$ cat config.mk
export PLATFORM = ihp-sg13g2
export DESIGN_NAME = m_div_control
export DESIGN_NICKNAME = d
export VERILOG_FILES = /design/src/rtl/m_div_control.sv
export SDC_FILE = /design/constraint.sdc
export NUM_CORES = 1
export LEC_CHECK = 0
export BUFFER_PORTS_ARGS = -buffer_cell sg13g2_buf_2
export CAP_MARGIN = 20
export CORE_MARGIN = 24
export CORE_UTILIZATION = 45
export DETAILED_ROUTE_END_ITERATION = 10
export PLACE_DENSITY = 0.73
export SLEW_MARGIN = 20
export SYNTH_ARGS = -nofsm -noshare
export SYNTH_HDL_FRONTEND = slang
export SYNTH_SLANG_ARGS = --single-unit
$ cat constraint.sdc
create_clock -name clk -period 2.9 [get_ports clk]
set_input_delay 0.725 -clock clk [delete_from_list [all_inputs] [get_ports clk]]
set_output_delay 0.725 -clock clk [all_outputs]
set_load 0.05 [all_outputs]
$ cat src/rtl/m_div_control.sv
// ---------------------------------------------------------------------------
// m_div_control
//
// Sequencing controller for the M-unit's iterative restoring divider.
// It accepts a DIV/DIVU/REM/REMU request and steers the m_registers datapath
// through one load cycle and 32 shift-subtract cycles. It then applies RISC-V
// sign correction and presents a registered result with a one-cycle valid
// pulse.
//
// Divide-by-zero and signed overflow (0x80000000 / -1) are answered directly
// from IDLE. The datapath is not touched in those cases.
//
// Ports
//   clk          clock
//   resetn       asynchronous, active-low reset
//   start_i      request strobe, sampled only in IDLE
//   op_i[1:0]    00 DIV, 01 DIVU, 10 REM, 11 REMU (sampled with start_i)
//   rs1_i[31:0]  dividend (valid in the start_i cycle)
//   rs2_i[31:0]  divisor  (valid in the start_i cycle)
//   sub_neg_i    sign of datapath R-D; consumed by the datapath only
//   R_i[31:0]    datapath remainder register
//   Z_i[31:0]    datapath quotient register
//   mux_R_o      remainder select (MUX_R_* encodings below)
//   mux_D_o      divisor select   (MUX_D_* encodings below)
//   mux_Z_o      quotient select  (MUX_Z_* encodings below)
//   busy_o       high whenever the FSM is not in IDLE
//   valid_o      one-cycle pulse marking result_o as new
//   result_o     registered result, held until the next valid_o
//   state_o      current FSM state (00 IDLE, 01 ITER, 10 FIN) for debug
//
// Handshake: start_i is a single-cycle request. It is taken only while
// busy_o is low and is otherwise dropped, never queued. valid_o is a pulse
// with no back-pressure. A new start_i may be given in the valid_o cycle.
// ---------------------------------------------------------------------------
module m_div_control (
    input  logic        clk,
    input  logic        resetn,
    input  logic        start_i,
    input  logic [1:0]  op_i,
    input  logic [31:0] rs1_i,
    input  logic [31:0] rs2_i,
    input  logic        sub_neg_i,
    input  logic [31:0] R_i,
    input  logic [31:0] Z_i,
    output logic [1:0]  mux_R_o,
    output logic [1:0]  mux_D_o,
    output logic [1:0]  mux_Z_o,
    output logic        busy_o,
    output logic        valid_o,
    output logic [31:0] result_o,
    output logic [1:0]  state_o
);

    // Datapath select encodings, shared with m_registers.
    localparam logic [1:0] MUX_R_KEEP     = 2'd0;
    localparam logic [1:0] MUX_R_A        = 2'd1;
    localparam logic [1:0] MUX_R_A_NEG    = 2'd2;
    localparam logic [1:0] MUX_R_SUB_KEEP = 2'd3;

    localparam logic [1:0] MUX_D_KEEP     = 2'd0;
    localparam logic [1:0] MUX_D_B        = 2'd1;
    localparam logic [1:0] MUX_D_B_NEG    = 2'd2;
    localparam logic [1:0] MUX_D_SHR      = 2'd3;

    localparam logic [1:0] MUX_Z_KEEP     = 2'd0;
    localparam logic [1:0] MUX_Z_ZERO     = 2'd1;
    localparam logic [1:0] MUX_Z_SHL_ADD  = 2'd2;

    typedef enum logic [1:0] {
        IDLE = 2'd0,
        ITER = 2'd1,
        FIN  = 2'd2
    } state_t;

    state_t      r_state;
    logic [4:0]  r_cnt;
    logic        r_is_rem;
    logic        r_neg_q;
    logic        r_neg_r;
    logic        r_valid;
    logic [31:0] r_result;

    // The keep/accept decision lives in the datapath, so the controller
    // sequences identically regardless of data.
    logic w_unused;
    assign w_unused = sub_neg_i;

    logic        w_signed;
    logic        w_is_rem;
    logic        w_div0;
    logic        w_ovf;
    logic        w_special;
    logic        w_neg_q;
    logic        w_neg_r;
    logic [31:0] w_special_result;
    logic [31:0] w_fin_result;

    assign w_signed  = ~op_i[0];
    assign w_is_rem  = op_i[1];
    assign w_div0    = (rs2_i == 32'd0);
    assign w_ovf     = w_signed && (rs1_i == 32'h8000_0000) && (rs2_i == 32'hFFFF_FFFF);
    assign w_special = w_div0 | w_ovf;
    assign w_neg_q   = w_signed & (rs1_i[31] ^ rs2_i[31]);
    assign w_neg_r   = w_signed & rs1_i[31];

    // Divide-by-zero takes priority over overflow.
    always_comb begin
        w_special_result = 32'd0;
        if (w_div0) begin
            w_special_result = w_is_rem ? rs1_i : 32'hFFFF_FFFF;
        end else begin
            w_special_result = w_is_rem ? 32'd0 : 32'h8000_0000;
        end
    end

    // Two's-complement negation mod 2^32. A magnitude of 0x80000000 maps to
    // itself, which is the correct signed result.
    always_comb begin
        w_fin_result = 32'd0;
        if (r_is_rem) begin
            w_fin_result = r_neg_r ? (~R_i + 32'd1) : R_i;
        end else begin
            w_fin_result = r_neg_q ? (~Z_i + 32'd1) : Z_i;
        end
    end

    // The selects are combinational, so the datapath load happens on the
    // same edge that moves the FSM from IDLE to ITER.
    always_comb begin
        mux_R_o = MUX_R_KEEP;
        mux_D_o = MUX_D_KEEP;
        mux_Z_o = MUX_Z_KEEP;
        case (r_state)
            IDLE: begin
                if (start_i && !w_special) begin
                    mux_R_o = w_neg_r ? MUX_R_A_NEG : MUX_R_A;
                    mux_D_o = (w_signed && rs2_i[31]) ? MUX_D_B_NEG : MUX_D_B;
                    mux_Z_o = MUX_Z_ZERO;
                end
            end
            ITER: begin
                mux_R_o = MUX_R_SUB_KEEP;
                mux_D_o = MUX_D_SHR;
                mux_Z_o = MUX_Z_SHL_ADD;
            end
            default: begin
                mux_R_o = MUX_R_KEEP;
                mux_D_o = MUX_D_KEEP;
                mux_Z_o = MUX_Z_KEEP;
            end
        endcase
    end

    always_ff @(posedge clk or negedge resetn) begin
        if (!resetn) begin
            r_state  <= IDLE;
            r_cnt    <= 5'd0;
            r_is_rem <= 1'b0;
            r_neg_q  <= 1'b0;
            r_neg_r  <= 1'b0;
            r_valid  <= 1'b0;
            r_result <= 32'd0;
        end else begin
            r_valid <= 1'b0;
            case (r_state)
                IDLE: begin
                    if (start_i) begin
                        if (w_special) begin
                            r_result <= w_special_result;
                            r_valid  <= 1'b1;
                        end else begin
                            r_is_rem <= w_is_rem;
                            r_neg_q  <= w_neg_q;
                            r_neg_r  <= w_neg_r;
                            r_cnt    <= 5'd0;
                            r_state  <= ITER;
                        end
                    end
                end
                ITER: begin
                    // 32 iterations: cnt runs 0..31 and wraps back to 0.
                    r_cnt <= r_cnt + 5'd1;
                    if (r_cnt == 5'd31) begin
                        r_state <= FIN;
                    end
                end
                FIN: begin
                    r_result <= w_fin_result;
                    r_valid  <= 1'b1;
                    r_state  <= IDLE;
                end
                default: begin
                    r_state <= IDLE;
                end
            endcase
        end
    end

    assign busy_o   = (r_state != IDLE);
    assign valid_o  = r_valid;
    assign result_o = r_result;
    assign state_o  = r_state;

endmodule

* Word level (Yosys, flattened, before mapping) *
Index checks and enable logic that the tools add are counted.

cells by class
  add/sub/neg operators = 3
  equality and inequality tests = 9
  muxes and demuxes = 27
  bitwise logic cells = 8
  reductions and logical operators = 14

operators by type and width
  kind                                            count
  2-to-1 mux 32 bit                               8
  adder 32 x 1 -> 32 bit (second input constant)  2
  == test 32 bit (second input constant)          2
  inverter 32 bit                                 2
  case mux 32 bit (2 select lines)                1
  logical NOT 32 bit                              1
  case mux 2 bit (2 select lines)                 4
  2-to-1 mux 2 bit                                7
  AND reduction 3 bit                             4
  2-to-1 mux 5 bit                                2
  case mux 5 bit (2 select lines)                 1
  != test 2 bit (second input constant)           4
  nonzero test 2 bit                              3
  adder 5 x 1 -> 5 bit (second input constant)    1
  == test 5 bit (second input constant)           1
  logical AND 1 bit                               4
  2-to-1 mux 1 bit                                3
  bitwise AND 1 bit                               2
  == test 2 x 1 -> 1 bit (second input constant)  1
  == test 2 bit (second input constant)           1
  logical NOT 2 bit                               1
  inverter 1 bit                                  2
  case mux 1 bit (2 select lines)                 1
  logical NOT 1 bit                               1
  other kinds (2)                                 2

word-level totals
  bits in registers = 43
  logic and storage cells = 68

* Longest topological paths before layout *
Gate-level depths: netlist of run 1.

  word-level depth = 8
  mapped depth = 9
  gate-level depth less buffers = 7

* Worst setup path after synthesis of run 1 *
No wires, ideal clock.

  path kind = in2out
  from = in rs2_i[23]
  to = out mux_D_o[1]
  data arrival time = 1.984 ns
  data required time = 2.175 ns
  setup slack = 0.191 ns
  cell stages on the path = 8
  buffers on the path = 1
  path through = nor4_2 nand2_2 nor4_2 nand2b_1 or3_1 buf_2 inv_1 a21o_1

between the ends
  word-level cells in the longest chain between the ends = 7
  elaborated cells on any way between the ends = 8

ends and longest elaborated chain
  what                                 line  RTL
  from (decl)                          41    input logic [31:0] rs2_i,
  == test 32 bit                       101   assign w_ovf = w_signed && (rs1_i == 32'h8000_0000) && (rs2_i == 32'hFFFF_FFFF);
  logical AND 1 bit                    101
  bitwise OR 1 bit (*)                 102   assign w_special = w_div0 | w_ovf;
  logical NOT 1 bit (*)                135   if (start_i && !w_special) begin
  logical AND 1 bit (*)                135
  2-to-1 mux 2 bit (*)                 135
  case mux 2 bit (2 select lines) (*)  133   case (r_state)
  to (decl)                            46    output logic [1:0] mux_D_o,

Mark *: on every way between the ends. The rest lies on a longest branch, timed or not.

* Worst setup path after layout of run 1 *
  from = in rs2_i[20]
  to = out mux_D_o[1]

Same word-level chain as after synthesis.

==> results of run 1 <==
## sequential cells by signal, summed over array words and instances, names as in the netlist
name / flops
r_cnt: 5
r_is_rem: 1
r_neg_q: 1
r_neg_r: 1
result_o: 32
state_o: 2
valid_o: 1
## kinds of logic (layout without fill, tap and decap cells)
logic type	after synthesis	after routing	share of synthesized area
and+or+nand+nor	200	200	0.276
AOI/OAI and AO/OA	153	153	0.221
xor gates and xnor gates	58	58	0.116
buffers and inverters	55	249	0.0776
DFF	43	43	0.291
muxes	7	7	0.0176
## how the worst max path moves through the flow
stage                     startpoint         end  slack, ns  cells past startpoint
final                      rs2_i[20]  mux_D_o[1]       0.15                      9
after CTS                  rs2_i[20]  mux_D_o[1]       0.14                      9
after global routing       rs2_i[20]  mux_D_o[1]       0.02                      9
after floorplan            rs2_i[23]  mux_D_o[1]       0.19                      8
after global placement     rs2_i[20]  mux_D_o[1]       0.17                      9
after detailed placement   rs2_i[20]  mux_D_o[1]       0.14                      9
## layout make-up
type / instances / area [um2] / share of cell area
repair buffers: 213 / 1860 / 0.211
flip-flops and latches: 43 / 2110 / 0.239
clock buffers: 9 / 131 / 0.0148
inverters: 22 / 122 / 0.0138
multi-input cells: 418 / 4560 / 0.518
clock inverters: 5 / 27.2 / 0.00309
## per-stage QoR
stage	cells	total power (W)	cell area, um2	hold WS [ns]	worst slack, ns
2_1_floorplan	516	0.00158	7230	0.282	0.191
3_3_place_gp	696	0.00181	8650	0.273	0.170
3_5_place_dp	696	0.00184	8650	0.276	0.143
4_1_cts	710	0.00211	8810	0.290	0.138
5_1_grt	710	0.00222	8810	0.311	0.0222
6_report	710	0.00211	8810	0.290	0.146
## cell usage in the layout, fill, tap and decap left out, drive strengths merged, types with 2 or more instances in the layout
cell    Yosys  routed
xnor2      22      22
mux2        7       7
nor4       26      26
and2        9       9
nand4      14      14
buf        33     222
or3         5       5
nor2b       6       6
a221oi     20      20
a21o       23      23
xor2       36      36
nor3        9       9
nand3b      2       2
and3        4       4
dfrbpq     43      43
inv        22      27
or2        19      19
or4         9       9
nand3      16      16
o21ai      85      85
nand2      43      43
a22oi       6       6
a21oi      19      19
nor2       25      25
nand2b     12      12
## routing by layer
| layer | part of all wire | vias to the layer above | global-route usage |
|---|---|---|---|
| Metal1 | - | 2272 | - |
| Metal2 | 0.48 | 2103 | 0.224 |
| Metal3 | 0.47 | 183 | 0.158 |
| Metal4 | 0.048 | 2 | 0.00203 |
| Metal5 | 0.0022 | - | 0 |
## worst max-delay path, stage by stage
cell     delay [ns]
buf_2          0.06
nand4_1        0.12
nor4_1         0.19
nand3_1        0.15
nor4_2         0.24
or3_1          0.20
inv_1          0.09
a21o_1         0.12
buf_2          0.14
## power by group through the flow
stage / Sequential (W) / Clock [W] / Combinational (W)
finish: 0.000971 / 0.000269 / 0.000867
global placement: 0.000978 / 0 / 0.000835
global route: 0.000979 / 0.000299 / 0.000945
floorplan: 0.00101 / 0 / 0.000566
detailed placement: 0.000983 / 0 / 0.000855
CTS: 0.000971 / 0.000275 / 0.000860
==> impl_summary.md, run 1 <==
Route
For this run, design rule violations remaining after detail routing come to 0. After the first detailed-routing iteration, the DRC count stood at 366. The residual antenna-violating net count after detailed routing is 0.

The detailed router put a total of 10.7 mm of wire on Metal2. Detailed routing placed a total of 10.4 mm of wire on Metal3. The first TritonRoute pass finished after 4 iterations. The vias per cell is 6.42. The routed design has 22.3 mm of wire. After detailed routing, the average wire length per cell comes to 31.4 um. The length of routed Metal4 wiring is 1.06 mm. The total via count after detailed routing is 4560.

Clocking
The maximum buffer depth of the clock tree is 2. TritonCTS built the clock tree. The number of buffers added to fix hold violations after cts is 0. The clock latency on the worst-skew pair is 0.24 ns. Buffers inserted during clock tree synthesis total 9. The count of clock tree sinks is 43. The CTS clock-pin slew for the worst setup and hold paths is 0.05 ns. The number of gates resized after CTS was 0. The CTS root buffer is buf_4. In this run the post-CTS setup repair buffer count came out at 0. CTS built an H-tree with a depth of 3.

Synth
The average cell area after synthesis is 14.0 um2. The share of Yosys cell area claimed by the top area cell type is 0.291. The cell type with the highest aggregate area in the netlist is dfrbpq_1. When the netlist entered floorplanning its net count stood at 650. Counting flops and latches in the post-synthesis netlist gives 43.

The synthesized instance count is 516. Yosys attributes the largest share of cell area to dfrbpq_1 (29%), o21ai_1 (11%), xor2_1 (7.2%). Summing every instance area after synthesis gives 7230 um2.

Sorting the synthesized cells by how often they occur yields o21ai_1 (85), dfrbpq_1 (43), nand2_1 (40). For this run, the number of Yosys warnings is 1. For this run, the leading register cell type out of synthesis is dfrbpq_1. The synthesized netlist contains 36 unique library cells.

The cell with the most instances after synthesis is o21ai_1. The sequential-to-total area share from yosys stat is 0.291.

Floorplanning
The vertical die dimension is 175 um. The core region is 15300 um2. The total I/O pin count is 176. The initial utilization of the core area, before any placement, comes to 0.471. The die boundary width is 175 um. The die area is 30500 um2. During tapcell insertion the tool placed 0 well taps. The initialized floorplan defines 32 standard-cell rows.

STA
The pin slew with the least headroom to its limit is 0.448 ns. The number of max-fanout violations in the final report is 0. The final worst-path cycle share is 0.950. Setup repair after global routing left no endpoint under its margin. The count of final setup violators is 0. The number of pins exceeding their max-slew limit in the final report is 0.

The final critical-path required period is 2.75 ns. The setup total negative slack is 0 ns. Across the routed clock network, the largest skew measured is 0.00882 ns. The number of hold violations in the final report is 0.

The worst pin sits at a relative slew slack of 0.821. Timing would allow up to 363 MHz.

Finish
For this run, the share of the core covered by cells in the final layout is 0.575. The count of nets after finishing is 841. The area growth from synthesis to layout is 21.9%. The number of antenna diodes in the final layout is 0. In the final layout, the share of cells above drive strength 1 is 0.283.

The number of inserted filler cells in the final layout is 897.

Setup path
The worst path required time is 2.17 ns. The reg-to-reg setup timing slack is 1.22 ns. The worst setup path is launched from an input port. The critical path arrival is 2.03 ns.

The category of the worst setup path capture point is an output port. The endpoint identified for the worst register-to-register timing path is result_o[21]. The peak fanout along the critical path is 5. The source of the worst register-to-register timing path is state_o[1]. The category of the most critical setup path is in -> out.

The number of cells on the worst reg-to-reg path is 7.

Power and ir drop
Summed over all cells, the static leakage comes to 447 nW. Of the total power, the share spent switching nets is 0.339. The combinational group share of total power is 0.412.

The sequential power share is 0.461. Of the total power, the clock network draws 0.128. The cell-internal power is 0.00139 W. Dividing total power by cell area gives a power density of 239 nW/um2. The power spent charging and discharging nets is 0.000714 W. The largest vdd supply drop is 4350 uV.

Hold path
In this run the most critical hold path is launched from result_o[1]. Along the worst hold path, the cell count comes to 2. The capture endpoint of the worst hold path is result_o[1]. The path class of the tightest hold or removal check is reg -> reg.

GRT
The initial antenna violation count is 0. The overall routing resource usage is 0.0943. Summed over all layers, the global routing overflow is 0. The first global-routing pass estimated 32.1 mm of wire. Entering global routing, the biggest net connects 9 pins.

The via count of the first global-routing pass is 4557.

Placement
The port buffer count is 174. The routability-driven placement congestion ratio is 0.630. The detailed placer's ending HPWL is 19.3 mm.

Status
The run finished with clean final reports.

Job
The max-cap violation count is 0.
Power figures use the tool's default switching activity.
==> inputs of run 2 (changes only) <==
--- a/config.mk
+++ b/config.mk
@@ -7,7 +7,7 @@
 export LEC_CHECK = 0
 export BUFFER_PORTS_ARGS = -buffer_cell sg13g2_buf_2
 export CAP_MARGIN = 20
-export CORE_MARGIN = 24
+export CORE_MARGIN = 30
 export CORE_UTILIZATION = 45
 export DETAILED_ROUTE_END_ITERATION = 10
 export PLACE_DENSITY = 0.73
@@ -15,3 +15,4 @@
 export SYNTH_ARGS = -nofsm -noshare
 export SYNTH_HDL_FRONTEND = slang
 export SYNTH_SLANG_ARGS = --single-unit
+export TNS_END_PERCENT = 10
==> impl_summary.md, run 2 (synthesis gave the netlist of run 1 again) <==
Clocking
The CTS clock-pin slew for the worst setup and hold paths is 0.05 ns. The CTS root buffer is buf_4. The count of clock tree sinks is 43.

The number of H-tree levels is 3. The clock latency on the worst-skew pair is 0.24 ns. The number of buffers added to fix hold violations after cts is 0. In this run, post-CTS repair resized a total of 0 instances. The clock passes through at most 2 buffers. TritonCTS created 9 clock buffers.

Once the clock tree was built, the setup fixing pass inserted 0 buffers. The TritonCTS clock tree is built.

STA
After routing, the total negative slack on setup checks comes to 0 ns. The number of hold violations in the final report was 0. Setup repair after global routing left no endpoint under its margin. Static timing analysis puts the maximum clock frequency at 376 MHz. Setup violations remaining at the end of the flow were counted as 0. In this run the tightest slew margin relative to its limit is 0.834. The number of max-fanout violations in the final report is 0. The pin slew with the least headroom to its limit is 0.417 ns. The number of pins exceeding their max-slew limit in the final report is 0.

In the finished design, the share of the clock period the worst path needs comes to 0.917. The final critical-path required period is 2.66 ns. Clock skew on the completed layout was measured at 0.0105 ns.

Setup path
The worst setup path is launched from an input port. By startpoint and endpoint, the worst setup path is classified as in -> out. The worst path required time is 2.17 ns. The origin of the worst setup path is rs2_i[20]. The number of cells on the worst reg-to-reg path is 8.

By instance count, the cell type seen most on the critical path is buf_2. In this run the critical register-to-register path is captured at result_o[23]. The endpoint of the most critical setup path is mux_D_o[1].

The category of the worst setup path capture point is an output port. The reg-to-reg setup timing slack is 1.17 ns. In this run the critical register-to-register path is launched from state_o[1]. Walking the worst path, the cells encountered are buf_2 > nand4_1 > nor4_1 > nand3_1 > nor4_2 > or3_1 > inv_1 > a21o_1 > buf_2. The critical path arrival is 1.93 ns. The cell with the biggest individual delay on the critical path is nor4_1. The peak fanout along the critical path is 6. For this run, the slowest stage of the critical path takes 0.19 ns.

Floorplanning
The total I/O pin count is 176. The die boundary width is 187 um. For this configuration, the core starts out at a cell density of 0.459. The floorplan has 33 rows.

The placeable core area is 15700 um2. The flow inserted 0 tap cells. The die covers 34900 um2. The vertical die dimension is 187 um.

Route
The DRC violation count after routing is 0. After detailed routing, the wire length on Metal2 is 11.4 mm. The routed design uses 732 um of Metal4 wire. The residual antenna-violating net count after detailed routing is 0. The number of optimization iterations in the first detailed-route pass is 4. The detailed-routed wire length on Metal3 is 11.2 mm. After detailed routing, the average wire length per cell comes to 32.8 um. The first routing iteration left 255 violations. After detailed routing, the number of vias per cell comes to 6.31. The routed layout has 4490 vias. The final layout contains routed wiring with a total length of 23.4 mm.

Finish
The diode insertion count for antenna repair is 0. The layout cell share with drive strength beyond 1 is 0.282. The library cell used most frequently in the layout, excluding fill and tap cells, is buf_2. The final layout contains 843 nets. Relative to the synthesized area, the layout overhead comes to 22.1%. The register with the most flip-flops in the layout has 32 of them. In the layout the commonest cells are buf_2 (174), o21ai_1 (85), dfrbpq_1 (43). The number of inserted filler cells in the final layout is 951. The number of cells in the finished layout apart from fillers is 712.

Power and ir drop
Of the total power, the share spent switching nets is 0.344. The power density relative to cell area is 240 nW/um2. The share of total power dissipated in sequential elements is 0.458. The internal portion of the total power is 0.00139 W.

The share of total power dissipated in combinational logic is 0.414. The power share of the clock group is 0.129. The static power due to leakage is 470 nW. The analysis attributes to net switching a power of 0.000729 W. The largest vdd supply drop is 2690 uV. The overall power consumption is 0.00212 W.

Job
The max-cap violation count is 0.

GRT
The pin count of the biggest net entering global routing is 9. Across every metal layer, demand over resource in global routing totals 0.0880. The overall overflow remaining after global route is 0. The initial antenna violation count is 0. The via count of the first global-routing pass is 4582. The wire length of the first global-routing pass is 33.4 mm.

Placement
Once placement completed, the tool counted placed cells totaling 698. At the end of routability-driven placement, the weighted congestion stood at 0.645. The wire-length estimate of the detail-placed layout is 20.4 mm.

The port buffer count is 174.

Hold path
The worst hold path belongs to the class reg -> reg.

Status
The run finished with clean final reports.
run 2: changes by cell type in the layout (fill, tap and decap cells not counted), sizes merged:
cell | before | now
buf | 222 | 224
run 2: per-layer routing:
metal   part of all wire  GRT usage  vias to the layer above
Metal4             0.031   0.000389                        2
Metal5           0.00064          0                        -
Metal3              0.48      0.150                      131
Metal2              0.49      0.207                     2081
Metal1                 -          -                     2276
run 2: area by class of cell:
| type | count | area, um2 | area share |
|---|---|---|---|
| Multi-Input combinational cell | 418 | 4560 | 0.517 |
| Clock buffer | 9 | 131 | 0.0148 |
| Inverter | 22 | 122 | 0.0138 |
| Timing Repair Buffer | 215 | 1880 | 0.213 |
| Clock inverter | 5 | 27.2 | 0.00309 |
| Sequential cell | 43 | 2110 | 0.239 |
run 2: critical path: cells and delay by family:
kind / cells / cell delay (ns)
buffers and inverters: 3 / 0.28
and+or+nand+nor: 5 / 0.81
AOI/OAI and AO/OA: 1 / 0.11
run 2: per-stage QoR:
step | utilization | hold WS (ns) | instance area (um2) | setup slack [ns]
after floorplan | - | 0.282 | 7230 | 0.191
after CTS | 0.560 | 0.296 | 8820 | 0.221
after global routing | 0.560 | 0.318 | 8820 | 0.123
after detailed placement | 0.550 | 0.281 | 8660 | 0.226
after global placement | 0.550 | 0.274 | 8660 | 0.246
final | 0.560 | 0.297 | 8820 | 0.241
run 2: worst min path at each step:
stage,slack (ns),endpoint,from,cells after the start
after detailed placement,0.28,result_o[5],result_o[5],2
final,0.30,result_o[1],result_o[1],2
after CTS,0.30,result_o[5],result_o[5],2
after floorplan,0.28,state_o[1],r_cnt[4],2
after global placement,0.27,result_o[6],result_o[6],2
after global routing,0.32,result_o[1],result_o[1],2
run 2: power groups by stage:
stage	logic (W)	clock network [W]	registers [W]
6_report	0.000877	0.000273	0.000970
5_1_grt	0.000951	0.000298	0.000978
4_1_cts	0.000869	0.000277	0.000969
3_5_place_dp	0.000863	0	0.000982
3_3_place_gp	0.000840	0	0.000977
2_1_floorplan	0.000566	0	0.00101
==> inputs of run 3 (changes only) <==
--- a/config.mk
+++ b/config.mk
@@ -11,6 +11,7 @@
 export CORE_UTILIZATION = 45
 export DETAILED_ROUTE_END_ITERATION = 10
 export PLACE_DENSITY = 0.73
+export RECOVER_POWER = 100
 export SLEW_MARGIN = 20
 export SYNTH_ARGS = -nofsm -noshare
 export SYNTH_HDL_FRONTEND = slang
==> impl_summary.md, run 3 (synthesis gave the netlist of run 1 again) <==
Status
The run finished with clean final reports.

Setup path
For the worst setup path, the data arrival time is 1.99 ns. The category of the worst setup path capture point is an output port. STA classifies the critical path startpoint as an input port.

The worst path required time is 2.17 ns. The worst setup path is of the in -> out kind. The cell that appears most often on the critical path is buf_2. In this design, the stage delay of the slowest critical-path cell is 0.29 ns. The largest individual stage delay along the critical path comes from the cell nor4_1. Walking the worst path, the cells encountered are buf_2 > nor4_2 > nand2_1 > nor4_1 > nand2b_1 > or3_1 > inv_1 > a21o_1 > buf_2. The peak fanout along the critical path is 6.

STA
The count of final setup violators is 0. The hold slack is 0.295 ns. The final worst-path cycle share is 0.935.

The number of hold violations in the final report was 0. The final critical-path required period is 2.71 ns. Based on the critical path, the design can be clocked at up to 369 MHz.

The number of max-fanout violations in the final report is 0. The worst-case clock skew is 0.0128 ns. The headroom to the max-slew limit is 0.840. The setup total negative slack is 0 ns.

Setup repair after global routing left no endpoint under its margin. The final setup slack of the worst path is 0.187 ns. The number of pins exceeding their max-slew limit in the final report was 0. At the pin with the least slew margin, the transition time is 0.401 ns.

Floorplanning
The floorplan step defined a die boundary enclosing 34900 um2. The starting utilization of the core area is 0.459. The total I/O pin count is 176. The number of rows created at floorplan is 33. The placeable core area is 15700 um2. The inserted tap cell count is 0. The die is 187 um tall. The die boundary width is 187 um.

Placement
The routability-driven placement congestion ratio is 0.645. The post-placement cell count is 698. Detailed placement ended at an HPWL of 20.4 mm. The worst setup slack before clock tree synthesis is 0.226 ns. Buffers placed on the I/O ports in this run total 174.

Clocking
TritonCTS built the clock tree. The maximum buffer depth of the clock tree is 2. The number of H-tree levels is 3. After clock tree synthesis, the setup repair step added 0 buffers. The count of cells resized by post-cts repair is 0. The CTS buffer count is 9. The CTS clock-pin slew for the worst setup and hold paths is 0.05 ns. The cell sitting at the root of the clock tree is a buf_4. The tree built by TritonCTS fans out to 43 sinks.

For this design, the CTS-stage hold fixing added 0 buffers. The clock latency on the worst-skew pair is 0.24 ns.

GRT
The initial antenna violation count is 0. The first global-routing pass estimated 33.4 mm of wire. Entering global routing, the biggest net connects 9 pins. The via count of the first global-routing pass came to 4582. For this run, the total global-route usage over all layers was measured as 0.0880. After global routing the overflow that remains totals 0.

Route
The detailed router placed 4538 vias in this run. The residual antenna-violating net count after detailed routing is 0. Dividing the detail-routed wire length by the instance count gives 32.8 um. Wires add up to 23.4 mm.

The detailed router finished its first iteration with 268 violations. The number of optimization iterations in the first detailed-route pass is 4. The vias per cell is 6.37. The DRC violation count after routing is 0.

Finish
The diode insertion count for antenna repair is 0. The number of flip-flops in the largest register is 32. The post-route core utilization is 0.553. After the flow finishes, the layout carries non-filler instances totaling 712. The count of nets after finishing is 843. In the final layout, the share of cells above drive strength 1 is 0.212.

The multi-input combinational cells in the finished layout cover a total of 4530 um2. Compared with the post-synthesis result, the final layout area differs by 20.5%. Leaving out fill and tap cells, the most frequent cell in the layout is buf_2. The layout has 977 filler cells.

The library cells used most frequently in the layout, excluding fill and tap cells, are buf_2 (129), buf_1 (86), o21ai_1 (85). Registers take 2110 um2.

Power and ir drop
The largest vdd supply drop is 2390 uV. The static power due to leakage is 471 nW. In this run the power density over the cells is 242 nW/um2.

Job
The max-cap violation count is 0.

Hold path
The worst min-delay path category is reg -> reg.
-- run 3: cell count changes in the layout (fill, tap and decap cells not counted), moves of 2 or more --
cell    delta
buf_1     +45
buf_2     -45
nor4_1     +2
nor4_2     -2
-- run 3: layout make-up --
class,instances,share of cell area
sequential,43,0.242
timing repair buffer,215,0.206
multi-input combinational,418,0.520
clock inverter,5,0.00312
clock buffer,9,0.0150
inverter,22,0.0137
-- run 3: power by group --
part	switching (W)	total [W]	internal [W]
clock network	0.000154	0.000274	0.000120
registers	0.0000511	0.000971	0.000920
logic	0.000524	0.000865	0.000340
total	0.000729	0.00211	0.00138
-- run 3: critical path, delay by kind of cell --
| family | cells | cell delay, ns |
|---|---|---|
| buf+inv | 3 | 0.29 |
| compound gates | 1 | 0.11 |
| simple gates | 5 | 0.85 |
-- run 3: final timing paths --
path / start / to / slack, ns / cells past startpoint
min reg2reg: result_o[1] / result_o[1] / 0.29 / 2
min in group asynchronous: resetn / result_o[8] / 0.86 / 1
max: rs2_i[15] / mux_D_o[1] / 0.19 / 9
min: result_o[1] / result_o[1] / 0.29 / 2
max in group asynchronous: resetn / result_o[25] / 1.48 / 3
max reg2reg: state_o[1] / result_o[17] / 1.13 / 8
-- run 3: layer usage --
| metal | routed length [um] | up-vias | share of wire | GRT usage |
|---|---|---|---|---|
| Metal1 | - | 2276 | - | - |
| Metal2 | 11200 | 2113 | 0.48 | 0.207 |
| Metal3 | 11300 | 149 | 0.48 | 0.150 |
| Metal4 | 936 | 0 | 0.040 | 0.000389 |
| Metal5 | 0 | - | 0 | 0 |
-- run 3: per-stage QoR --
step,area (um2),power (W)
floorplan,7230,0.00158
global placement,8660,0.00182
detailed placement,8660,0.00184
CTS,8820,0.00212
global route,8710,0.00222
finish,8710,0.00211
